This design was run with modified .lib files in place of the original ASAP7 PDK's. Gate delays, capacitances and power were changed (see the excerpt below), so these are not the results of the original ASAP7. The PDK's .lef, .gds and wire RC files are unchanged.

[src/rtl/scan_id_sync_array.sv]
// Multi-channel scan-ID synchroniser with stability filter, edge qualifier,
// sticky pending flags and saturating event counters.
module scan_id_sync_array #(
    parameter int NCH         = 4,
    parameter int SYNC_STAGES = 2,
    parameter int FILT_CYC    = 0,
    parameter int CNT_W       = 8
) (
    input  logic                 clk,
    input  logic                 rst_n,
    input  logic [NCH-1:0]       scan_id,
    input  logic [1:0]           edge_mode,
    input  logic [NCH-1:0]       pend_clr,
    input  logic                 cnt_clr,
    output logic [NCH-1:0]       id_valid,
    output logic [NCH-1:0]       id_level,
    output logic [NCH-1:0]       pend,
    output logic [NCH*CNT_W-1:0] evt_cnt
);

    localparam int FW = (FILT_CYC > 0) ? $clog2(FILT_CYC + 1) : 1;
    localparam logic [FW-1:0] FMAX = FW'(FILT_CYC);
    localparam logic [CNT_W-1:0] CMAX = '1;

    logic [SYNC_STAGES-1:0] r_sync [NCH];
    logic [FW-1:0]          r_fcnt [NCH];
    logic [CNT_W-1:0]       r_cnt  [NCH];
    logic [NCH-1:0]         r_level;
    logic [NCH-1:0]         r_pend;
    logic [NCH-1:0]         w_s;
    logic [NCH-1:0]         w_acc;

    // A change is accepted once it has differed from the level for FILT_CYC+1 cycles
    always_comb begin
        w_s      = '0;
        w_acc    = '0;
        id_valid = '0;
        evt_cnt  = '0;
        for (int i = 0; i < NCH; i++) begin
            w_s[i]      = r_sync[i][SYNC_STAGES-1];
            w_acc[i]    = (w_s[i] != r_level[i]) && (r_fcnt[i] == FMAX);
            id_valid[i] = w_acc[i] & (w_s[i] ? edge_mode[0] : edge_mode[1]);
            evt_cnt[i*CNT_W +: CNT_W] = r_cnt[i];
        end
    end

    assign id_level = r_level;
    assign pend     = r_pend;

    always_ff @(posedge clk or negedge rst_n) begin
        if (!rst_n) begin
            for (int i = 0; i < NCH; i++) begin
                r_sync[i] <= '0;
                r_fcnt[i] <= '0;
            end
        end else begin
            for (int i = 0; i < NCH; i++) begin
                r_sync[i] <= {r_sync[i][SYNC_STAGES-2:0], scan_id[i]};
                if (w_s[i] == r_level[i] || w_acc[i]) begin
                    r_fcnt[i] <= '0;
                end else begin
                    r_fcnt[i] <= r_fcnt[i] + 1'b1;
                end
            end
        end
    end

    always_ff @(posedge clk or negedge rst_n) begin
        if (!rst_n) begin
            r_level <= '0;
            r_pend  <= '0;
        end else begin
            for (int i = 0; i < NCH; i++) begin
                if (w_acc[i]) begin
                    r_level[i] <= w_s[i];
                end
                if (id_valid[i]) begin
                    r_pend[i] <= 1'b1;
                end else if (pend_clr[i]) begin
                    r_pend[i] <= 1'b0;
                end
            end
        end
    end

    // A clear coinciding with an event leaves a count of one
    always_ff @(posedge clk or negedge rst_n) begin
        if (!rst_n) begin
            for (int i = 0; i < NCH; i++) begin
                r_cnt[i] <= '0;
            end
        end else begin
            for (int i = 0; i < NCH; i++) begin
                if (cnt_clr) begin
                    r_cnt[i] <= CNT_W'(id_valid[i]);
                end else if (id_valid[i] && r_cnt[i] != CMAX) begin
                    r_cnt[i] <= r_cnt[i] + 1'b1;
                end
            end
        end
    end

endmodule

[config.mk]
export PLATFORM = asap7
export DESIGN_NAME = scan_id_sync_array
export DESIGN_NICKNAME = d
export VERILOG_FILES = /design/src/rtl/scan_id_sync_array.sv
export SDC_FILE = /design/constraint.sdc
export NUM_CORES = 1
export LEC_CHECK = 0
export BC_NLDM_LIB_FILES = /design/modified/asap7sc7p5t_AO_RVT_FF_nldm_211120.lib /design/modified/asap7sc7p5t_INVBUF_RVT_FF_nldm_220122.lib /design/modified/asap7sc7p5t_OA_RVT_FF_nldm_211120.lib /design/modified/asap7sc7p5t_SIMPLE_RVT_FF_nldm_211120.lib /design/modified/asap7sc7p5t_SEQ_RVT_FF_nldm_220123.lib
export CAP_MARGIN = 10
export CORE_ASPECT_RATIO = 0.7
export CORE_MARGIN = 0.5
export CORE_UTILIZATION = 57
export CORNER = BC
export CTS_CLUSTER_SIZE = 28
export DETAILED_ROUTE_END_ITERATION = 6
export DONT_BUFFER_PORTS = 1
export MAX_ROUTING_LAYER = M5
export PLACE_DENSITY_LB_ADDON = 0.15
export SYNTH_ARGS = -nofsm -noshare
export SYNTH_HDL_FRONTEND = slang
export SYNTH_SLANG_ARGS = --single-unit
[constraint.sdc]
# times in ps, capacitances in fF
create_clock -name clk -period 290 [get_ports clk]
set_input_delay 14.5 -clock clk [delete_from_list [all_inputs] [get_ports clk]]
set_output_delay 14.5 -clock clk [all_outputs]
set_load 3 [all_outputs]
[asap7_excerpts/config.mk]
# Some lines of asap7/config.mk
# A value set with ?= is a default, which the design's own settings replace.
export DONT_USE_CELLS          = *x1p*_ASAP7* *xp*_ASAP7*
export DONT_USE_CELLS          += SDF* ICG*
export MIN_ROUTING_LAYER       ?= M2
export MIN_CLK_ROUTING_LAYER   ?= M4
export MAX_ROUTING_LAYER       ?= M7
[asap7_excerpts/tech.lef]
# Some lines of asap7/lef/asap7_tech_1x_201209.lef
LAYER M1
  TYPE ROUTING ;
  DIRECTION VERTICAL ;
  PITCH 0.036 ;
  WIDTH 0.018 ;
END M1
LAYER M2
  TYPE ROUTING ;
  DIRECTION HORIZONTAL ;
  WIDTH 0.018 ;
  PITCH 0.045 0.036 ;
END M2
LAYER M3
  TYPE ROUTING ;
  DIRECTION VERTICAL ;
  PITCH 0.036 ;
  WIDTH 0.018 ;
END M3
LAYER M4
  TYPE ROUTING ;
  DIRECTION HORIZONTAL ;
  PITCH 0.048 ;
  WIDTH 0.024 ;
END M4
LAYER M5
  TYPE ROUTING ;
  DIRECTION VERTICAL ;
  PITCH 0.048 ;
  WIDTH 0.024 ;
END M5
LAYER M6
  TYPE ROUTING ;
  DIRECTION HORIZONTAL ;
  PITCH 0.064 ;
  WIDTH 0.032 ;
END M6
LAYER M7
  TYPE ROUTING ;
  DIRECTION VERTICAL ;
  PITCH 0.064 ;
  WIDTH 0.032 ;
  TYPE ROUTING ;
  DIRECTION VERTICAL ;
END M7
# Some lines of asap7/lef/asap7sc7p5t_28_R_1x_220121a.lef
SITE asap7sc7p5t
  CLASS CORE ;
  SIZE 0.054 BY 0.270 ;
END asap7sc7p5t
[asap7_excerpts/setRC.tcl]
# Some lines of asap7/setRC.tcl
# kohm/um and fF/um, for estimates until the routed wires are extracted.
set_layer_rc -layer M2 -resistance 4.62311E-02 -capacitance 1.84542E-01
set_layer_rc -layer M3 -resistance 3.63251E-02 -capacitance 1.53955E-01
set_layer_rc -layer M4 -resistance 2.03083E-02 -capacitance 1.89434E-01
set_layer_rc -layer M5 -resistance 1.93005E-02 -capacitance 1.71593E-01
set_layer_rc -layer M6 -resistance 1.18619E-02 -capacitance 1.76146E-01
set_layer_rc -layer M7 -resistance 1.25311E-02 -capacitance 1.47030E-01
set_wire_rc -signal -resistance 3.23151E-02 -capacitance 1.73323E-01
set_wire_rc -clock -resistance 5.13971E-02 -capacitance 1.44549E-01
[asap7_excerpts/modified/cells.lib]
/* modified .lib (not the original values) */
/* An excerpt, not the whole library; the values are the modified ones that the flow read. It holds,
   for a selection of cell families, the type with the most total area after synthesis of run 1. It
   also covers part of the worst setup path after synthesis of run 1. Delay tables are given for
   some arcs of that path, cut to the rows and columns near its slews and loads. The other tables
   are samples, cut to their first index points. Units and nominal conditions, the same in each
   file, are given once. Other cells, attributes and tables are omitted. */
/* /design/modified/asap7sc7p5t_AO_RVT_FF_nldm_211120.lib (modified) */
library (asap7sc7p5t_AO_RVT_FF_nldm_211120) {
  delay_model : table_lookup;
  capacitive_load_unit (1,ff);
  leakage_power_unit : "1pW";
  time_unit : "1ps";
  voltage_unit : "1V";
  nom_voltage : 0.77;
  lu_table_template (delay_template_7x7_x1) {
    variable_1 : input_net_transition;
    variable_2 : total_output_net_capacitance;
  }
  cell (AO21x1_ASAP7_75t_R) {
    area : 0.08748;
    leakage_power () {
      value : 47.5688;
    }
    pin (Y) {
      direction : output;
      function : "(A1 * A2) + (B)";
      timing () {
        related_pin : "A1";
        timing_sense : positive_unate;
        timing_type : combinational;
        cell_rise (delay_template_7x7_x1) {
          index_1 ("5, 10, 20");
          index_2 ("0.72, 1.44, 2.88");
          values ( \
            "13.2899, 15.7416, 20.133", \
            "14.2362, 16.6919, 21.0775", \
            "15.803, 18.3036, 22.7358" \
          );
        }
      }
    }
    pin (A1) {
      direction : input;
      capacitance : 0.818411;
    }
    pin (A2) {
      direction : input;
      capacitance : 0.837108;
    }
    pin (B) {
      direction : input;
      capacitance : 0.837491;
    }
  }
}
/* /design/modified/asap7sc7p5t_INVBUF_RVT_FF_nldm_220122.lib (modified) */
library (asap7sc7p5t_INVBUF_RVT_FF_nldm_211120) {
  lu_table_template (delay_template_7x7_x1) {
    variable_1 : input_net_transition;
    variable_2 : total_output_net_capacitance;
  }
  power_lut_template (power_template_7x7_x1) {
    variable_1 : input_transition_time;
    variable_2 : total_output_net_capacitance;
  }
  cell (BUFx2_ASAP7_75t_R) {
    area : 0.0729;
    leakage_power () {
      value : 67.8433;
    }
    pin (Y) {
      direction : output;
      function : "A";
      timing () {
        related_pin : "A";
        timing_sense : positive_unate;
        timing_type : combinational;
        cell_rise (delay_template_7x7_x1) {
          index_1 ("5, 10, 20");
          index_2 ("1.44, 2.88");
          values ( \
            "12.448, 14.6914", \
            "13.9437, 16.1814", \
            "16.5945, 18.8182" \
          );
        }
      }
    }
    pin (A) {
      direction : input;
      capacitance : 0.617435;
    }
  }
  cell (INVx1_ASAP7_75t_R) {
    area : 0.04374;
    leakage_power () {
      value : 29.0284;
    }
    pin (Y) {
      direction : output;
      function : "!A";
      timing () {
        related_pin : "A";
        timing_sense : negative_unate;
        timing_type : combinational;
        cell_rise (delay_template_7x7_x1) {
          index_1 ("5, 10");
          index_2 ("0.72, 1.44, 2.88");
          values ( \
            "7.25876, 10.0188, 15.4234", \
            "9.32443, 12.3691, 17.7494" \
          );
        }
      }
      internal_power () {
        related_pin : "A";
        rise_power (power_template_7x7_x1) {
          index_1 ("5, 10");
          index_2 ("0.72, 1.44");
          values ( \
            "0.174848, 0.180077", \
            "0.168348, 0.171496" \
          );
        }
      }
    }
    pin (A) {
      direction : input;
      capacitance : 0.779436;
    }
  }
}
/* /design/modified/asap7sc7p5t_OA_RVT_FF_nldm_211120.lib (modified) */
library (asap7sc7p5t_OA_RVT_FF_nldm_211120) {
  lu_table_template (delay_template_7x7_x1) {
    variable_1 : input_net_transition;
    variable_2 : total_output_net_capacitance;
  }
  cell (OAI21x1_ASAP7_75t_R) {
    area : 0.11664;
    leakage_power () {
      value : 66.8495;
    }
    pin (Y) {
      direction : output;
      function : "(!A1 * !A2) + (!B)";
      timing () {
        related_pin : "A1";
        timing_sense : negative_unate;
        timing_type : combinational;
        cell_rise (delay_template_7x7_x1) {
          index_1 ("5, 10, 20");
          index_2 ("0.72, 1.44, 2.88");
          values ( \
            "12.656, 15.8365, 21.99", \
            "15.155, 18.2856, 24.4579", \
            "19.3256, 23.1977, 29.8094" \
          );
        }
      }
    }
    pin (A1) {
      direction : input;
      capacitance : 1.38792;
    }
    pin (A2) {
      direction : input;
      capacitance : 1.20839;
    }
    pin (B) {
      direction : input;
      capacitance : 1.54436;
    }
  }
}
/* /design/modified/asap7sc7p5t_SIMPLE_RVT_FF_nldm_211120.lib (modified) */
library (asap7sc7p5t_SIMPLE_RVT_FF_nldm_250407) {
  lu_table_template (delay_template_7x7) {
    variable_1 : input_net_transition;
    variable_2 : total_output_net_capacitance;
  }
  power_lut_template (power_template_7x7) {
    variable_1 : input_transition_time;
    variable_2 : total_output_net_capacitance;
  }
  cell (AND2x2_ASAP7_75t_R) {
    area : 0.08748;
    pin (Y) {
      direction : output;
      function : "(A * B)";
      timing () {
        related_pin : "B";
        timing_sense : positive_unate;
        timing_type : combinational;
        cell_rise (delay_template_7x7) {
          index_1 ("10, 20, 40");
          index_2 ("1.44, 2.88");
          values ( \
            "17.4481, 20.1736", \
            "20.3547, 23.0788", \
            "24.198, 26.9772" \
          );
        }
      }
    }
    pin (A) {
      direction : input;
      capacitance : 0.565527;
    }
    pin (B) {
      direction : input;
      capacitance : 0.577011;
    }
  }
  cell (AND3x1_ASAP7_75t_R) {
    area : 0.08748;
    cell_leakage_power : 48.3617;
    leakage_power () {
      value : 48.3617;
    }
    pin (Y) {
      direction : output;
      function : "(A * B * C)";
    }
    pin (A) {
      direction : input;
      capacitance : 0.653322;
    }
    pin (B) {
      direction : input;
      capacitance : 0.612447;
    }
    pin (C) {
      direction : input;
      capacitance : 0.645417;
    }
  }
  cell (NAND2x1_ASAP7_75t_R) {
    area : 0.08748;
    cell_leakage_power : 37.9719;
    leakage_power () {
      value : 37.9719;
    }
    pin (Y) {
      direction : output;
      function : "(!A) + (!B)";
      timing () {
        related_pin : "A";
        timing_sense : negative_unate;
        timing_type : combinational;
        cell_rise (delay_template_7x7) {
          index_1 ("5, 10");
          index_2 ("0.72, 1.44, 2.88");
          values ( \
            "11.3998, 14.3431, 20.0645", \
            "13.8092, 16.7701, 22.5304" \
          );
        }
      }
    }
    pin (A) {
      direction : input;
      capacitance : 1.51057;
    }
    pin (B) {
      direction : input;
      capacitance : 1.51277;
    }
  }
  cell (NOR2x1_ASAP7_75t_R) {
    area : 0.08748;
    cell_leakage_power : 29.3587;
    leakage_power () {
      value : 29.3587;
    }
    pin (Y) {
      direction : output;
      function : "(!A * !B)";
    }
    pin (A) {
      direction : input;
      capacitance : 1.1766;
    }
    pin (B) {
      direction : input;
      capacitance : 1.19253;
    }
  }
  cell (NOR3x1_ASAP7_75t_R) {
    area : 0.16038;
    pin (Y) {
      direction : output;
      function : "(!A * !B * !C)";
      timing () {
        related_pin : "C";
        timing_sense : negative_unate;
        timing_type : combinational;
        cell_fall (delay_template_7x7) {
          index_1 ("20, 40");
          index_2 ("0.72, 1.44, 2.88, 5.76");
          values ( \
            "23.7936, 27.2524, 33.4808, 45.3605", \
            "31.1553, 35.5499, 43.2481, 56.2954" \
          );
        }
      }
    }
    pin (A) {
      direction : input;
      capacitance : 1.55005;
    }
    pin (B) {
      direction : input;
      capacitance : 1.50821;
    }
    pin (C) {
      direction : input;
      capacitance : 1.46578;
    }
  }
  cell (OR4x1_ASAP7_75t_R) {
    area : 0.10206;
    cell_leakage_power : 45.7544;
    leakage_power () {
      value : 45.7544;
    }
    pin (Y) {
      direction : output;
      function : "(A) + (B) + (C) + (D)";
      internal_power () {
        related_pin : "D";
        rise_power (power_template_7x7) {
          index_1 ("5, 10");
          index_2 ("0.72, 1.44, 2.88");
          values ( \
            "0.299796, 0.309558, 0.31847", \
            "0.2972, 0.307122, 0.315326" \
          );
        }
      }
    }
    pin (A) {
      direction : input;
      capacitance : 0.867148;
    }
    pin (B) {
      direction : input;
      capacitance : 0.810011;
    }
    pin (C) {
      direction : input;
      capacitance : 0.808281;
    }
    pin (D) {
      direction : input;
      capacitance : 0.832185;
    }
  }
  cell (OR4x2_ASAP7_75t_R) {
    area : 0.11664;
    pin (Y) {
      direction : output;
      function : "(A) + (B) + (C) + (D)";
      timing () {
        related_pin : "A";
        timing_sense : positive_unate;
        timing_type : combinational;
        cell_fall (delay_template_7x7) {
          index_1 ("20, 40");
          index_2 ("1.44, 2.88, 5.76");
          values ( \
            "32.5011, 35.8671, 41.2724", \
            "38.2965, 41.6693, 47.035" \
          );
        }
      }
    }
    pin (A) {
      direction : input;
      capacitance : 0.867178;
    }
    pin (B) {
      direction : input;
      capacitance : 0.81044;
    }
    pin (C) {
      direction : input;
      capacitance : 0.807422;
    }
    pin (D) {
      direction : input;
      capacitance : 0.831224;
    }
  }
  cell (TIEHIx1_ASAP7_75t_R) {
    area : 0.04374;
    cell_leakage_power : 0.700525;
    leakage_power () {
      value : 0.700525;
    }
    pin (H) {
      direction : output;
      function : "1";
    }
  }
  cell (XNOR2x2_ASAP7_75t_R) {
    area : 0.16038;
    cell_leakage_power : 115.774;
    leakage_power () {
      value : 115.774;
    }
    pin (Y) {
      direction : output;
      function : "(A * B) + (!A * !B)";
      timing () {
        related_pin : "B";
        timing_sense : non_unate;
        timing_type : combinational;
        cell_rise (delay_template_7x7) {
          index_1 ("20, 40, 80");
          index_2 ("1.44, 2.88, 5.76");
          values ( \
            "42.669, 46.6322, 53.7548", \
            "48.972, 52.9393, 60.0654", \
            "58.0741, 62.0618, 69.1892" \
          );
        }
      }
    }
    pin (A) {
      direction : input;
      capacitance : 1.158;
    }
    pin (B) {
      direction : input;
      capacitance : 1.08534;
    }
  }
}
/* /design/modified/asap7sc7p5t_SEQ_RVT_FF_nldm_220123.lib (modified) */
library (asap7sc7p5t_SEQ_RVT_FF_nldm_220123) {
  lu_table_template (delay_template_7x7) {
    variable_1 : input_net_transition;
    variable_2 : total_output_net_capacitance;
  }
  power_lut_template (passive_power_template_7x1) {
    variable_1 : input_transition_time;
  }
  cell (DFFASRHQNx1_ASAP7_75t_R) {
    area : 0.37908;
    leakage_power () {
      value : 154.444;
    }
    pin (QN) {
      direction : output;
      function : "IQN";
      timing () {
        related_pin : "CLK";
        timing_sense : non_unate;
        timing_type : rising_edge;
        cell_fall (delay_template_7x7) {
          index_1 ("5, 10");
          index_2 ("1.44, 2.88, 5.76");
          values ( \
            "49.3377, 57.0431, 68.7957", \
            "51.213, 58.9193, 70.6684" \
          );
        }
      }
    }
    pin (CLK) {
      direction : input;
      capacitance : 0.709444;
      internal_power () {
        when : "(!D * !RESETN * !SETN * !QN)";
        rise_power (passive_power_template_7x1) {
          index_1 ("5, 10, 20");
          values ( \
            "0.3345, 0.32966, 0.324972" \
          );
        }
      }
    }
    pin (D) {
      direction : input;
      capacitance : 0.879035;
    }
    pin (RESETN) {
      direction : input;
      capacitance : 1.1321;
    }
    pin (SETN) {
      direction : input;
      capacitance : 1.64189;
    }
    ff (IQN,IQNN) {
      clear : "!SETN";
      clocked_on : "CLK";
      next_state : "!D";
      preset : "!RESETN";
    }
  }
}
# results with the modified .lib
**After elaboration in Yosys (flattened, before gate mapping)**

Cells that the tools add are included.

- Memories: 0
- Bits in latches: 0
- Bits in registers: 52
- Bits in writable memories: 0
- Bits in read-only memories: 0

- Magnitude comparators: 0
- $add $sub $neg: 8
- Multiply operators: 0
- Reductions and logical operators: 20
- Shift-type cells: 0
- Divide/modulo/power cells: 0
- Bitwise operators: 8
- Multiplexer cells: 24
- Equality and inequality tests: 12

Operators by type and width:

| operator | count |
|---|---|
| 2-to-1 mux 8 bit | 8 |
| adder 8 x 1 -> 8 bit, second input constant | 4 |
| != test 8 bit, second input constant | 4 |
| 2-to-1 mux 1 bit | 16 |
| nonzero test 2 bit | 8 |
| logical AND 1 bit | 8 |
| adder 1 bit, second input constant | 4 |
| bitwise AND 1 bit | 4 |
| == test 1 bit | 4 |
| logical OR 1 bit | 4 |
| != test 1 bit | 4 |
| NOT 1 bit | 4 |

**Depth between registers and ports, before layout**

Gate-level depths: netlist of run 1.

- Depth in word-level cells: 6
- Gate-level depth with buffers: 6
- Mapped depth without buffers: 5

**Least setup slack after synthesis of run 1**

Ideal clock, no wire load.

- Path type: register to register
- Start point: register r_cnt, in the netlist evt_cnt[0]
- End point: register r_cnt, in the netlist evt_cnt[6]
- Data arrival time: 228.6 ps
- Cell stages (with the launch flop): 6
- Required time: 272.0 ps
- Setup slack: 43.4 ps
- Setup time: 18.0 ps
- Path through: DFFASRHQNx1 OR4x2 NOR2x2 NOR3x1 XNOR2x2 AND2x2

- Cells in the longest elaborated chain, start to end: 3
- Elaborated cells between the ends (all ways): 6
- Classes of those cells: add/sub (1); eq/ne (1); mux (2); reduce/logical (2)

RTL lines:

| what | RTL line | RTL |
|---|---|---|
| start: declaration | 27 | `logic [CNT_W-1:0] r_cnt [NCH];` |
| start signal: indexed assignment | 95 | `r_cnt[i] <= CNT_W'(id_valid[i]);` |
| start signal: indexed assignment | 97 | `r_cnt[i] <= r_cnt[i] + 1'b1;` |
| adder 8 x 1 -> 8 bit / != test 8 bit (equally long branches) | 97, 96 |  |
| 2-to-1 mux 8 bit / logical AND 1 bit (equally long branches) | 96 | `end else if (id_valid[i] && r_cnt[i] != CMAX) begin` |
| 2-to-1 mux 8 bit / nonzero test 2 bit (equally long branches) | -- |  |

Parallel ways exist; a longest one is shown, timed or not. The select of a mux whose other input is x is not followed.
A chain may end at the register's enable or synchronous reset.

**Final worst setup path of run 1**

- Start point: register r_cnt, in the netlist evt_cnt[3]
- End point: register r_cnt, in the netlist evt_cnt[6]

Same word-level chain as after synthesis.

**The excerpt's cells in the synthesized netlist of run 1**

Cells by type:

| cell | count | area of all instances (um2) |
|---|---|---|
| DFFASRHQNx1 | 48 | 18.196 |
| INVx1 | 54 | 2.362 |
| OR4x1 | 14 | 1.429 |
| AND3x1 | 16 | 1.400 |
| XNOR2x2 | 7 | 1.123 |
| NOR2x1 | 12 | 1.050 |
| AO21x1 | 11 | 0.962 |
| NAND2x1 | 11 | 0.962 |
| OAI21x1 | 8 | 0.933 |
| AND2x2 | 9 | 0.787 |
| OR4x2 | 4 | 0.467 |
| BUFx2 | 5 | 0.364 |
| NOR3x1 | 1 | 0.160 |
| TIEHIx1 | 1 | 0.044 |
| types not in the excerpt (14) | 32 | 3.587 |
| all cells | 233 | 33.826 |

**Worst setup path after synthesis of run 1, arc by arc**

Ideal clock, no wire load.

- Path type: register to register
- Launch clock arrival: 0.0 ps

Arcs:

| cell | pins | edge in and out | input transition (ps) | fanout | load (fF) | arc delay (ps) | output arrival (ps) |
|---|---|---|---|---|---|---|---|
| DFFASRHQNx1 | CLK to QN | rise to fall | 0.0 | 4 | 3.32 | 57.0 | 57.0 |
| OR4x2 | A to Y | fall to fall | 35.3 | 4 | 4.79 | 43.9 | 100.8 |
| NOR2x2 | A to Y | fall to rise | 21.7 | 5 | 4.89 | 25.9 | 126.8 |
| NOR3x1 | C to Y | rise to fall | 34.7 | 2 | 2.27 | 37.6 | 164.3 |
| XNOR2x2 | B to Y | fall to rise | 42.6 | 1 | 0.58 | 47.2 | 211.5 |
| AND2x2 | B to Y | rise to rise | 12.6 | 1 | 0.88 | 17.1 | 228.6 |

- Data arrival time: 228.6 ps
- Required time: 272.0 ps
- Setup slack: 43.4 ps

# results with the modified .lib
==> results of run 1 <==
where the power goes:
part	total [W]	switching (W)	internal [W]	leakage [nW]
Sequential	0.000183	0.0000102	0.000173	4.16
Combinational	0.0000777	0.0000532	0.0000245	8.65
Clock	0.000144	0.0000985	0.0000455	0.373
Total	0.000405	0.000162	0.000243	13.2
metal layers:
metal / vias to the layer above / global-route usage [%] / share of wire (%)
M4: 42 / 2.64 / 10
M1: 885 / - / -
M3: 171 / 21.0 / 50
M2: 1325 / 25.6 / 36
M7: - / - / 0
M6: 0 / - / 0
M5: 0 / 3.55 / 4.2
through the flow:
stage / hold slack [ps] / std cells
5_1_grt: 1.21 / 376
6_report: 0.136 / 376
2_1_floorplan: -6.12 / 280
4_1_cts: 1.34 / 376
3_5_place_dp: -5.60 / 326
3_3_place_gp: -5.53 / 326
registers in the layout (all words and copies together) (netlist names):
name	flops
id_level	4
pend	4
r_sync	8
evt_cnt	32
critical path: stages, from the launching register on:
cell,delay (ps)
DFFASRHQNx1,73
OR4x2,46
NOR2x2,27
NOR3x1,40
XNOR2x2,48
AND2x2,17
area by class of cell:
class                      count  area share, %
clock buffer                   8           1.67
timing repair buffer          49           8.95
inverter                      54           5.75
sequential                    48           44.3
multi-input combinational    123           30.9
tap                           46           3.27
tie                           48           5.12
cells in the final DEF (no fill, tap or decap), types with 2 or more instances in the layout:
cell	count
XNOR2x2	7
OR2x2	2
BUFx2	47
OR3x1	8
AND3x1	16
BUFx3	9
DFFASRHQNx1	48
NOR2x1	12
OA211x2	3
AO21x1	11
OA22x2	2
AOI21x1	5
OA21x2	3
NAND2x1	11
AND2x2	9
OR4x1	14
OR4x2	4
TIEHIx1	48
OAI21x1	8
INVx1	54
how the worst max path moves through the flow:
stage / startpoint / end / slack, ps / cells past startpoint
floorplan: evt_cnt[0] / evt_cnt[6] / 43 / 5
global placement: evt_cnt[24] / evt_cnt[26] / 36 / 5
detailed placement: evt_cnt[3] / evt_cnt[6] / 33 / 5
CTS: evt_cnt[3] / evt_cnt[6] / 26 / 5
global route: evt_cnt[3] / evt_cnt[6] / 18 / 5
finish: evt_cnt[3] / evt_cnt[6] / 24 / 5
cell families (layout without fill, tap and decap cells):
| kind of cell | after synthesis | after routing | synth area share (%) |
|---|---|---|---|
| buffers and inverters | 61 | 111 | 8.58 |
| other | 1 | 48 | 0.129 |
| flip-flops | 48 | 48 | 53.8 |
| XOR/XNOR | 8 | 8 | 3.84 |
| AO/OA/AOI/OAI | 34 | 34 | 11.1 |
| AND/OR/NAND/NOR | 81 | 81 | 22.6 |
cell usage after synthesis (2+ instances only):
master       number  share of area (%)
AO21x1           11                2.8
NOR2x1           12                3.1
OR3x1             8                2.1
AND3x1           16                4.1
INVx1            54                7.0
BUFx2             5                1.1
DFFASRHQNx1      48                 54
OR4x2             4                1.4
AOI21x1           5                1.7
OR4x1            14                4.2
OA22x2            2               0.86
AND2x2            9                2.3
OA211x2           3                1.0
OA21x2            3               0.91
OR2x2             2               0.52
XNOR2x2           7                3.3
OAI21x1           8                2.8
NAND2x1          11                2.8
BUFx3             2               0.52
timing repair:
action | in CTS | in global routing
hold endpoints to repair | 67 | 0
setup endpoints to repair | 0 | 0
hold buffers | 42 | 0
==> summary.md, run 1 <==
| Metric | Value |
|---|---|
| Status | `finished, final reports clean` |
| Worst Path Required | `319 ps` |
| Vias per inst | `6.44` |
| Hold Crit Start | `cnt_clr` |
| Routability cong. | `0.578` |
| Die Height | `7.45 µm` |
| Clk pin slew, worst setup/hold paths | `38 ps` |
| Worst hold endpoint | `evt_cnt[17]` |
| Setup TNS Final | `0 ps` |
| Min Tclk post-route | `266 ps` |
| Critical Path Fanout Max | `5` |
| TritonCTS clock tree | `done` |
| Full die area | `76.0 µm²` |
| Final global-route overflow total | `0` |
| Port bufs | `0` |
| Starting Density | `59.7%` |
| DRT antenna net count | `0` |
| I/O pin cnt | `57` |
| WL per Instance | `1.70 µm` |
| Synth Instances | `233` |
| WL M2 | `227 µm` |
| Avg Inst Size Synth | `0.145 µm²` |
| Worst EP arrival | `295 ps` |
| Worst min path class | `primary input to flip-flop` |
| Area of the multi-input gates | `12.7 µm²` |
| CTS root buffer | `BUFx2` |
| Setup ws final | `23.6 ps` |
| Max_cap viols | `0` |
| Hold Vio Cnt, Final | `0` |
| Mapped Area | `33.8 µm²` |
| Gr usage total | `13.9%` |
| Clock skew | `4.68 ps` |
| Async set-or-reset flop fraction in the synthesized netlist | `100%` |
| Drt drc | `0` |
| Yosys reg bits | `48` |
| CTS Buf Count | `5` |
| Final-report max-slew violation count | `0` |
| Worst R2R End | `evt_cnt[6]` |
| Placement row count | `23` |
| Clock Latency Late Sink | `44 ps` |
| Die W | `10.2 µm` |
| Tcrit/Tclk final | `91.9%` |
| N_diodes | `0` |
| CORE AREA | `56.7 µm²` |
| Hold Path Depth | `2` |
| Setup CP Type | `flip-flop to flip-flop` |
| Pin count of the biggest net entering global routing | `49` |
| Total power | `0.000405 W` |
| Global-route wire length before repair | `1020 µm` |
| Ys Warns | `1` |
| Fmax | `3.75 GHz` |
| Nets | `342` |
| Final core area utilization | `72.4%` |
| Relative slew slack | `39.6%` |
| Post-place instance area | `37.3 µm²` |
| H-tree depth | `2` |
| Fraction of layout cells with a size suffix above 1 | `27.0%` |
| Final instance area | `41.0 µm²` |
| Vias in the first global route | `2,250` |
| Routed wire length | `638 µm` |
| Pre-antenna DRT Iters | `2` |
| M4 Routed Length | `66 µm` |
| Vias | `2,423` |
| Crit start category | `flip-flop` |
| IR drop worst, VDD | `4.89 mV` |
| Post-synth cell types | `28` |
| PostCTS Resize Cnt | `0` |
| Tightest Pin Transition | `193 ps` |
| Fill cell count | `297` |
| PD cells | `9860 mW/mm²` |
| Seq. cell area | `18.2 µm²` |
| Top FF cell, synth | `DFFASRHQNx1` |
| First DRT Iteration DRCs | `73` |
| Setup fix buffers added after clock tree synthesis | `0` |
| Hpwl dp | `423 µm` |
| Maximum buffer depth of the clock tree | `2` |
| Element type at the critical path end | `flip-flop` |
| Area grow syn2layout | `21.3%` |
| M3 wire length | `318 µm` |
| TritonCTS Sinks | `48` |
| Leak | `13.2 nW` |
| R2r worst-path depth | `5` |
| Worst reg2reg startpoint | `evt_cnt[3]` |
| R2r setup slk | `24 ps` |
| Unrepaired setup endpoints after global routing | `no` |
| # setup viols final | `0` |
| Dpl ws | `33.4 ps` |
| Post-synthesis sequential area ratio | `53.8%` |
No activity file was read; power rests on OpenSTA's default activity.
==> run 2, diff against run 1 <==
REMOVE_ABC_BUFFERS = 1   (was unset)
# results with the modified .lib
==> run 2 against run 1 <==
Routed wire length decreased by 7.7%. Combinational power decreased by 2%. Maximum frequency increased by 1.1%. Critical path depth unchanged. Sequential share of layout area decreased by 0.094 points. Largest cell class unchanged. Sequential cell count unchanged.
==> summary.md, run 2 (synthesized netlist as in run 1, its figures left out) <==
| Metric | Value |
|---|---|
| Status | `finished, final reports clean` |
| First DRT Iteration DRCs | `54 (-26%)` |
| Area grow syn2layout | `21.6%` |
| Cell family with most CP delay | `simple AND/OR/NAND/NOR gates` |
| Pin count of the biggest net entering global routing | `49 (unchanged)` |
| CTS root buffer | `BUFx2` |
| Pre-antenna DRT Iters | `2 (unchanged)` |
| Routability cong. | `0.542 (-6.2%)` |
| Critical Path Fanout Max | `8 (+3)` |
| Post-place instance area | `37.0 µm² (-0.70%)` |
| Fraction of layout cells with a size suffix above 1 | `26.5% (-0.45 points)` |
| TritonCTS clock tree | `done` |
| N_diodes | `0 (unchanged)` |
| Leak | `13.1 nW (-0.48%)` |
| WL per Instance | `1.57 µm (-7.2%)` |
| Vias per inst | `6.24 (-3.2%)` |
| Placement row count | `23 (unchanged)` |
| DRT antenna net count | `0 (unchanged)` |
| Vias in the first global route | `2,140 (-4.9%)` |
| Dpl ws | `32.7 ps (-0.674 ps)` |
| Int Power | `0.000270 W (+11%)` |
| Switch Pwr | `0.000166 W (+2.9%)` |
| Setup CP Type | `flip-flop to flip-flop` |
| H-tree depth | `2 (unchanged)` |
| Max FFs per register | `32 (unchanged)` |
| Commonest non-fill, non-tap cells in the layout | `54 x INVx1, 48 x BUFx2, 48 x DFFASRHQNx1, 48 x TIEHIx1, 16 x AND3x1` |
| Worst min path class | `primary input to async pin` |
| Die W | `10.2 µm (unchanged)` |
| TritonCTS Sinks | `48 (unchanged)` |
| Element type at the critical path end | `flip-flop` |
| Worst Path Required | `318 ps (about the same)` |
| Drt drc | `0 (unchanged)` |
| Total power | `0.000437 W (+8.0%)` |
| Hold-fix buffers, CTS | `42 (unchanged)` |
| Vias | `2,334 (-3.7%)` |
| CORE AREA | `56.7 µm² (unchanged)` |
| Global-route wire length before repair | `947 µm (-7.2%)` |
| Cell Chain, Critical Path | `OR4x2, OR4x1, OA21x2, NAND2x1, AND3x1` |
| Port bufs | `0 (unchanged)` |
| Area of the multi-input gates | `12.7 µm² (unchanged)` |
| Worst EP arrival | `292 ps (-3 ps)` |
| Crit start category | `flip-flop` |
| Final global-route overflow total | `0 (unchanged)` |
| I/O pin cnt | `57 (unchanged)` |
| Comb power frac | `17.4% (-1.8 points)` |
| Slowest Stage Delay on Critical Path | `71 ps (-2 ps)` |
| Clock Latency Late Sink | `44 ps (about the same)` |
| Clk pwr share | `40.7% (+5.1 points)` |
| Clk pin slew, worst setup/hold paths | `40 ps (+2 ps)` |
| Final-report max-slew violation count | `0 (unchanged)` |
| Starting Density | `59.7% (unchanged)` |
| Setup TNS Final | `0 ps (unchanged)` |
| Tcrit/Tclk final | `90.8% (-1.0 points)` |
| Relative slew slack | `36.6% (-3.0 points)` |
| Full die area | `76.0 µm² (unchanged)` |
| Maximum buffer depth of the clock tree | `2 (unchanged)` |
| Commonest non-fill, non-tap cell in the layout | `INVx1` |
| Max_cap viols | `0 (unchanged)` |
| Setup ws final | `26.6 ps (+3.00 ps)` |
| Gr usage total | `12.9% (-0.97 points)` |
| Hpwl dp | `395 µm (-6.6%)` |
| Nets | `340 (-0.58%)` |
| Clock skew | `4.79 ps (+0.116 ps)` |
| Buf/Inv on CP | `0 (unchanged)` |
| CP max-delay cell | `DFFASRHQNx1` |
| Sw frac | `38.1% (-1.9 points)` |
| Unrepaired setup endpoints after global routing | `no` |
| Seq. cell area | `18.2 µm² (unchanged)` |
| R2r setup slk | `27 ps (+3 ps)` |
| # setup viols final | `0 (unchanged)` |
| Hold Vio Cnt, Final | `0 (unchanged)` |
| CTS Buf Count | `5 (unchanged)` |
| Routed wire length | `589 µm (-7.7%)` |
| Setup fix buffers added after clock tree synthesis | `0 (unchanged)` |
| Min Tclk post-route | `263 ps (-3.00 ps)` |
| Tightest Pin Transition | `203 ps (+9.59 ps)` |
| PostCTS Resize Cnt | `0 (unchanged)` |
| Flop pwr share | `41.9% (-3.3 points)` |
| Fmax | `3.80 GHz (+1.1%)` |
| Die Height | `7.45 µm (unchanged)` |
| Final instance area | `41.1 µm² (+0.21%)` |
| Fill cell count | `316 (+6.4%)` |
| IR drop worst, VDD | `4.27 mV (-13%)` |
| Worst hold slack | `3.08 ps (+2.95 ps)` |
| PD cells | `10,600 mW/mm² (+7.8%)` |
==> run 2: cell count changes in the layout (fill, tap and decap cells not counted), sizes merged <==
cell | before | now
BUF | 57 | 54
INV | 54 | 55
==> run 2: path summary, 6_finish.rpt <==
path | from | depth (start not counted) | endpoint
min | rst_n | 2 | evt_cnt[10]
max in group asynchronous | rst_n | 2 | evt_cnt[4]
min reg2reg | r_sync[2] | 1 | r_sync[3]
max reg2reg | evt_cnt[24] | 5 | evt_cnt[27]
max | evt_cnt[24] | 5 | evt_cnt[27]
min in group clk | pend_clr[1] | 5 | pend[1]
==> run 2: per-layer routing <==
metal | global-route usage (%) | share of wire [%] | wire, µm | vias up
M6 | - | 0 | 0 | 0
M1 | - | - | - | 882
M3 | 19.3 | 49 | 287 | 165
M2 | 23.3 | 35 | 209 | 1247
M5 | 3.72 | 5.1 | 30 | 0
M4 | 2.86 | 10 | 61 | 40
M7 | - | 0 | 0 | -
==> run 2: final cells by class <==
cell class              instances  share of cell area [%]
flip-flops and latches         48                    44.2
inverters                      54                    5.74
multi-input cells             123                    30.8
tie cells                      48                    5.10
repair buffers                 47                    8.47
clock inverters                 1                   0.177
clock buffers                   7                    2.16
well taps                      46                    3.26
==> run 2: power groups by stage <==
stage,sequential (W),clock (W),combinational [W]
floorplan,0.000188,0,0.0000475
global placement,0.000188,0,0.0000536
detailed placement,0.000188,0,0.0000539
CTS,0.000183,0.000179,0.0000752
global route,0.000184,0.000185,0.0000793
finish,0.000183,0.000178,0.0000759
==> run 2: metrics by stage <==
stage               util [%]  cells
floorplan                  -    273
global placement        65.3    323
detailed placement      65.3    323
CTS                     72.4    373
global route            72.6    374
finish                  72.6    374
==> run 3, diff against run 2 <==
PLACE_DENSITY = 0.79   (was unset)
PLACE_DENSITY_LB_ADDON = unset   (was 0.15)
# results with the modified .lib
==> run 3 against run 2 <==
Combinational power rose by 1%. First-iteration DRC count fell by 65%. Global-route usage rose by 0.12 points. Power rose by 0.94%. Final cell count did not move. Final area barely moved. Via count fell by 0.73%. Register-to-register slack barely moved. Sequential cell count did not move. Die area did not move. Maximum frequency fell by 0.17%. Routed wire length fell by 2.2%. Critical path type unchanged.
==> summary.md, run 3 (synthesized netlist as in run 1, its figures left out) <==
| Metric | Value |
|---|---|
| Final global-route overflow total | `0 (unchanged)` |
| Clock skew | `6.31 ps (+1.52 ps)` |
| CTS Buf Count | `5 (unchanged)` |
| Placement row count | `23 (unchanged)` |
| Clock Latency Late Sink | `46 ps (about the same)` |
| Critical path depth | `5 (unchanged)` |
| Nets | `340 (unchanged)` |
| Commonest non-fill, non-tap cell in the layout | `INVx1` |
| Cell family with most CP delay | `simple AND/OR/NAND/NOR gates` |
| Maximum buffer depth of the clock tree | `2 (unchanged)` |
| TritonCTS Sinks | `48 (unchanged)` |
| Slowest Stage Delay on Critical Path | `72 ps (about the same)` |
| Clk pin slew, worst setup/hold paths | `42 ps (+2 ps)` |
| Hold-fix buffers, CTS | `43 (+2.4%)` |
| Vias | `2,317 (-0.73%)` |
| Drt drc | `0 (unchanged)` |
| Global-route wire length before repair | `976 µm (+3.1%)` |
| Setup TNS Final | `0 ps (unchanged)` |
| First DRT Iteration DRCs | `19 (-65%)` |
| Area grow syn2layout | `21.6% (about the same)` |
| Post-place instance area | `37.0 µm² (unchanged)` |
| Setup CP Type | `flip-flop to flip-flop` |
| IR drop worst, VDD | `4.82 mV (+13%)` |
| Worst hold slack | `1.74 ps (-1.35 ps)` |
| Commonest non-fill, non-tap cells in the layout | `54 x INVx1, 48 x BUFx2, 48 x DFFASRHQNx1, 48 x TIEHIx1, 16 x AND3x1` |
| Pre-antenna DRT Iters | `2 (unchanged)` |
| Cell Chain, Critical Path | `OR4x2, OR4x1, OA21x2, NAND2x1, AND3x1` |
| R2r worst-path depth | `5 (unchanged)` |
| Status | `finished, final reports clean` |
| Post-Layout Cell Count | `374 (unchanged)` |
| Port bufs | `0 (unchanged)` |
| Unrepaired setup endpoints after global routing | `no` |
| Max_cap viols | `0 (unchanged)` |
| CTS root buffer | `BUFx2` |
| GR Util M3 | `18.5% (-0.74 points)` |
| Routed wire length | `576 µm (-2.2%)` |
| Die Height | `7.45 µm (unchanged)` |
| Tcrit/Tclk final | `91.0% (+0.16 points)` |
| Gr usage total | `13.0% (+0.12 points)` |
| CP max-delay cell | `DFFASRHQNx1` |
| Die W | `10.2 µm (unchanged)` |
| Routability cong. | `0.525 (-3.2%)` |
| Full die area | `76.0 µm² (unchanged)` |
| Fill cell count | `302 (-4.4%)` |
| Worst EP arrival | `293 ps (about the same)` |
| Worst min path class | `primary input to async pin` |
| Fraction of layout cells with a size suffix above 1 | `26.5% (unchanged)` |
| I/O pin cnt | `57 (unchanged)` |
| Final instance area | `41.1 µm² (about the same)` |
| Element type at the critical path end | `flip-flop` |
| Tightest Pin Transition | `206 ps (+3.62 ps)` |
| H-tree depth | `2 (unchanged)` |
| Placed cells | `323 (unchanged)` |
| Most crowded layer after global routing | `M2` |
| Worst Path Required | `319 ps (about the same)` |
| Hold Vio Cnt, Final | `0 (unchanged)` |
| PostCTS Resize Cnt | `0 (unchanged)` |
| Critical Path Fanout Max | `8 (unchanged)` |
| Setup fix buffers added after clock tree synthesis | `0 (unchanged)` |
| DRT antenna net count | `0 (unchanged)` |
| PD cells | `10,700 mW/mm² (+0.91%)` |
| WL per Instance | `1.54 µm (-2.2%)` |
| Leak | `13.2 nW (+0.34%)` |
| Vias in the first global route | `2,179 (+1.8%)` |
| CORE AREA | `56.7 µm² (unchanged)` |
| N_diodes | `0 (unchanged)` |
| Max FFs per register | `32 (unchanged)` |
| Crit start category | `flip-flop` |
| GR Util M4 | `3.30% (+0.44 points)` |
| Fmax | `3.79 GHz (-0.17%)` |
| Final-report max-slew violation count | `0 (unchanged)` |
| Starting Density | `59.7% (unchanged)` |
| Pin count of the biggest net entering global routing | `49 (unchanged)` |
| Min Tclk post-route | `264 ps (+0.457 ps)` |
| Hpwl dp | `403 µm (+2.2%)` |
| Relative slew slack | `35.5% (-1.1 points)` |
| Vias per inst | `6.20 (-0.73%)` |
| Buf/Inv on CP | `0 (unchanged)` |
| Grt M2 use | `25.5% (+2.2 points)` |
| TritonCTS clock tree | `done` |
| # setup viols final | `0 (unchanged)` |
==> run 3: power by group <==
group / total, W / leakage [nW] / switching [W] / internal, W
Sequential: 0.000183 / 4.16 / 0.0000101 / 0.000173
Combinational: 0.0000767 / 8.36 / 0.0000525 / 0.0000243
Clock: 0.000181 / 0.642 / 0.000110 / 0.0000717
==> run 3: worst register-to-register path: cells and delay by family (launching register included) <==
family,cells,stage delay (ps)
AO/OA/AOI/OAI,1,41
flip-flops,1,72
AND/OR/NAND/NOR,4,135
==> run 3: cell type report <==
class | count | area (µm²) | share of cell area (%)
sequential | 48 | 18.2 | 44.2
tie | 48 | 2.10 | 5.10
clock buffer | 6 | 0.802 | 1.95
inverter | 54 | 2.36 | 5.74
multi-input combinational | 123 | 12.7 | 30.8
timing repair buffer | 47 | 3.48 | 8.47
tap | 46 | 1.34 | 3.26
clock inverter | 2 | 0.175 | 0.425
==> run 3: worst paths after layout <==
kind                                   from     endpoint  slack, ps
worst max-delay path            evt_cnt[24]  evt_cnt[29]         26
worst min-delay path                  rst_n  evt_cnt[29]          2
worst max register to register  evt_cnt[24]  evt_cnt[29]         26
worst min register to register    r_sync[2]    r_sync[3]         34
max in group asynchronous             rst_n  evt_cnt[11]        235
min in group clk                pend_clr[2]      pend[2]          7
==> run 3: routing by layer <==
| layer | up-vias | wire (µm) |
|---|---|---|
| M5 | 0 | 22 |
| M3 | 160 | 261 |
| M6 | 0 | 0 |
| M2 | 1238 | 223 |
| M4 | 36 | 68 |
| M1 | 883 | - |
| M7 | - | 0 |
==> run 3: through the flow <==
stage	setup WS [ps]	utilization (%)	total power, W
3_3_place_gp	38.5	65.3	0.000242
5_1_grt	18.2	72.6	0.000454
3_5_place_dp	35.4	65.3	0.000242
6_report	26.1	72.6	0.000441
4_1_cts	27.1	72.6	0.000442
2_1_floorplan	35.2	-	0.000236
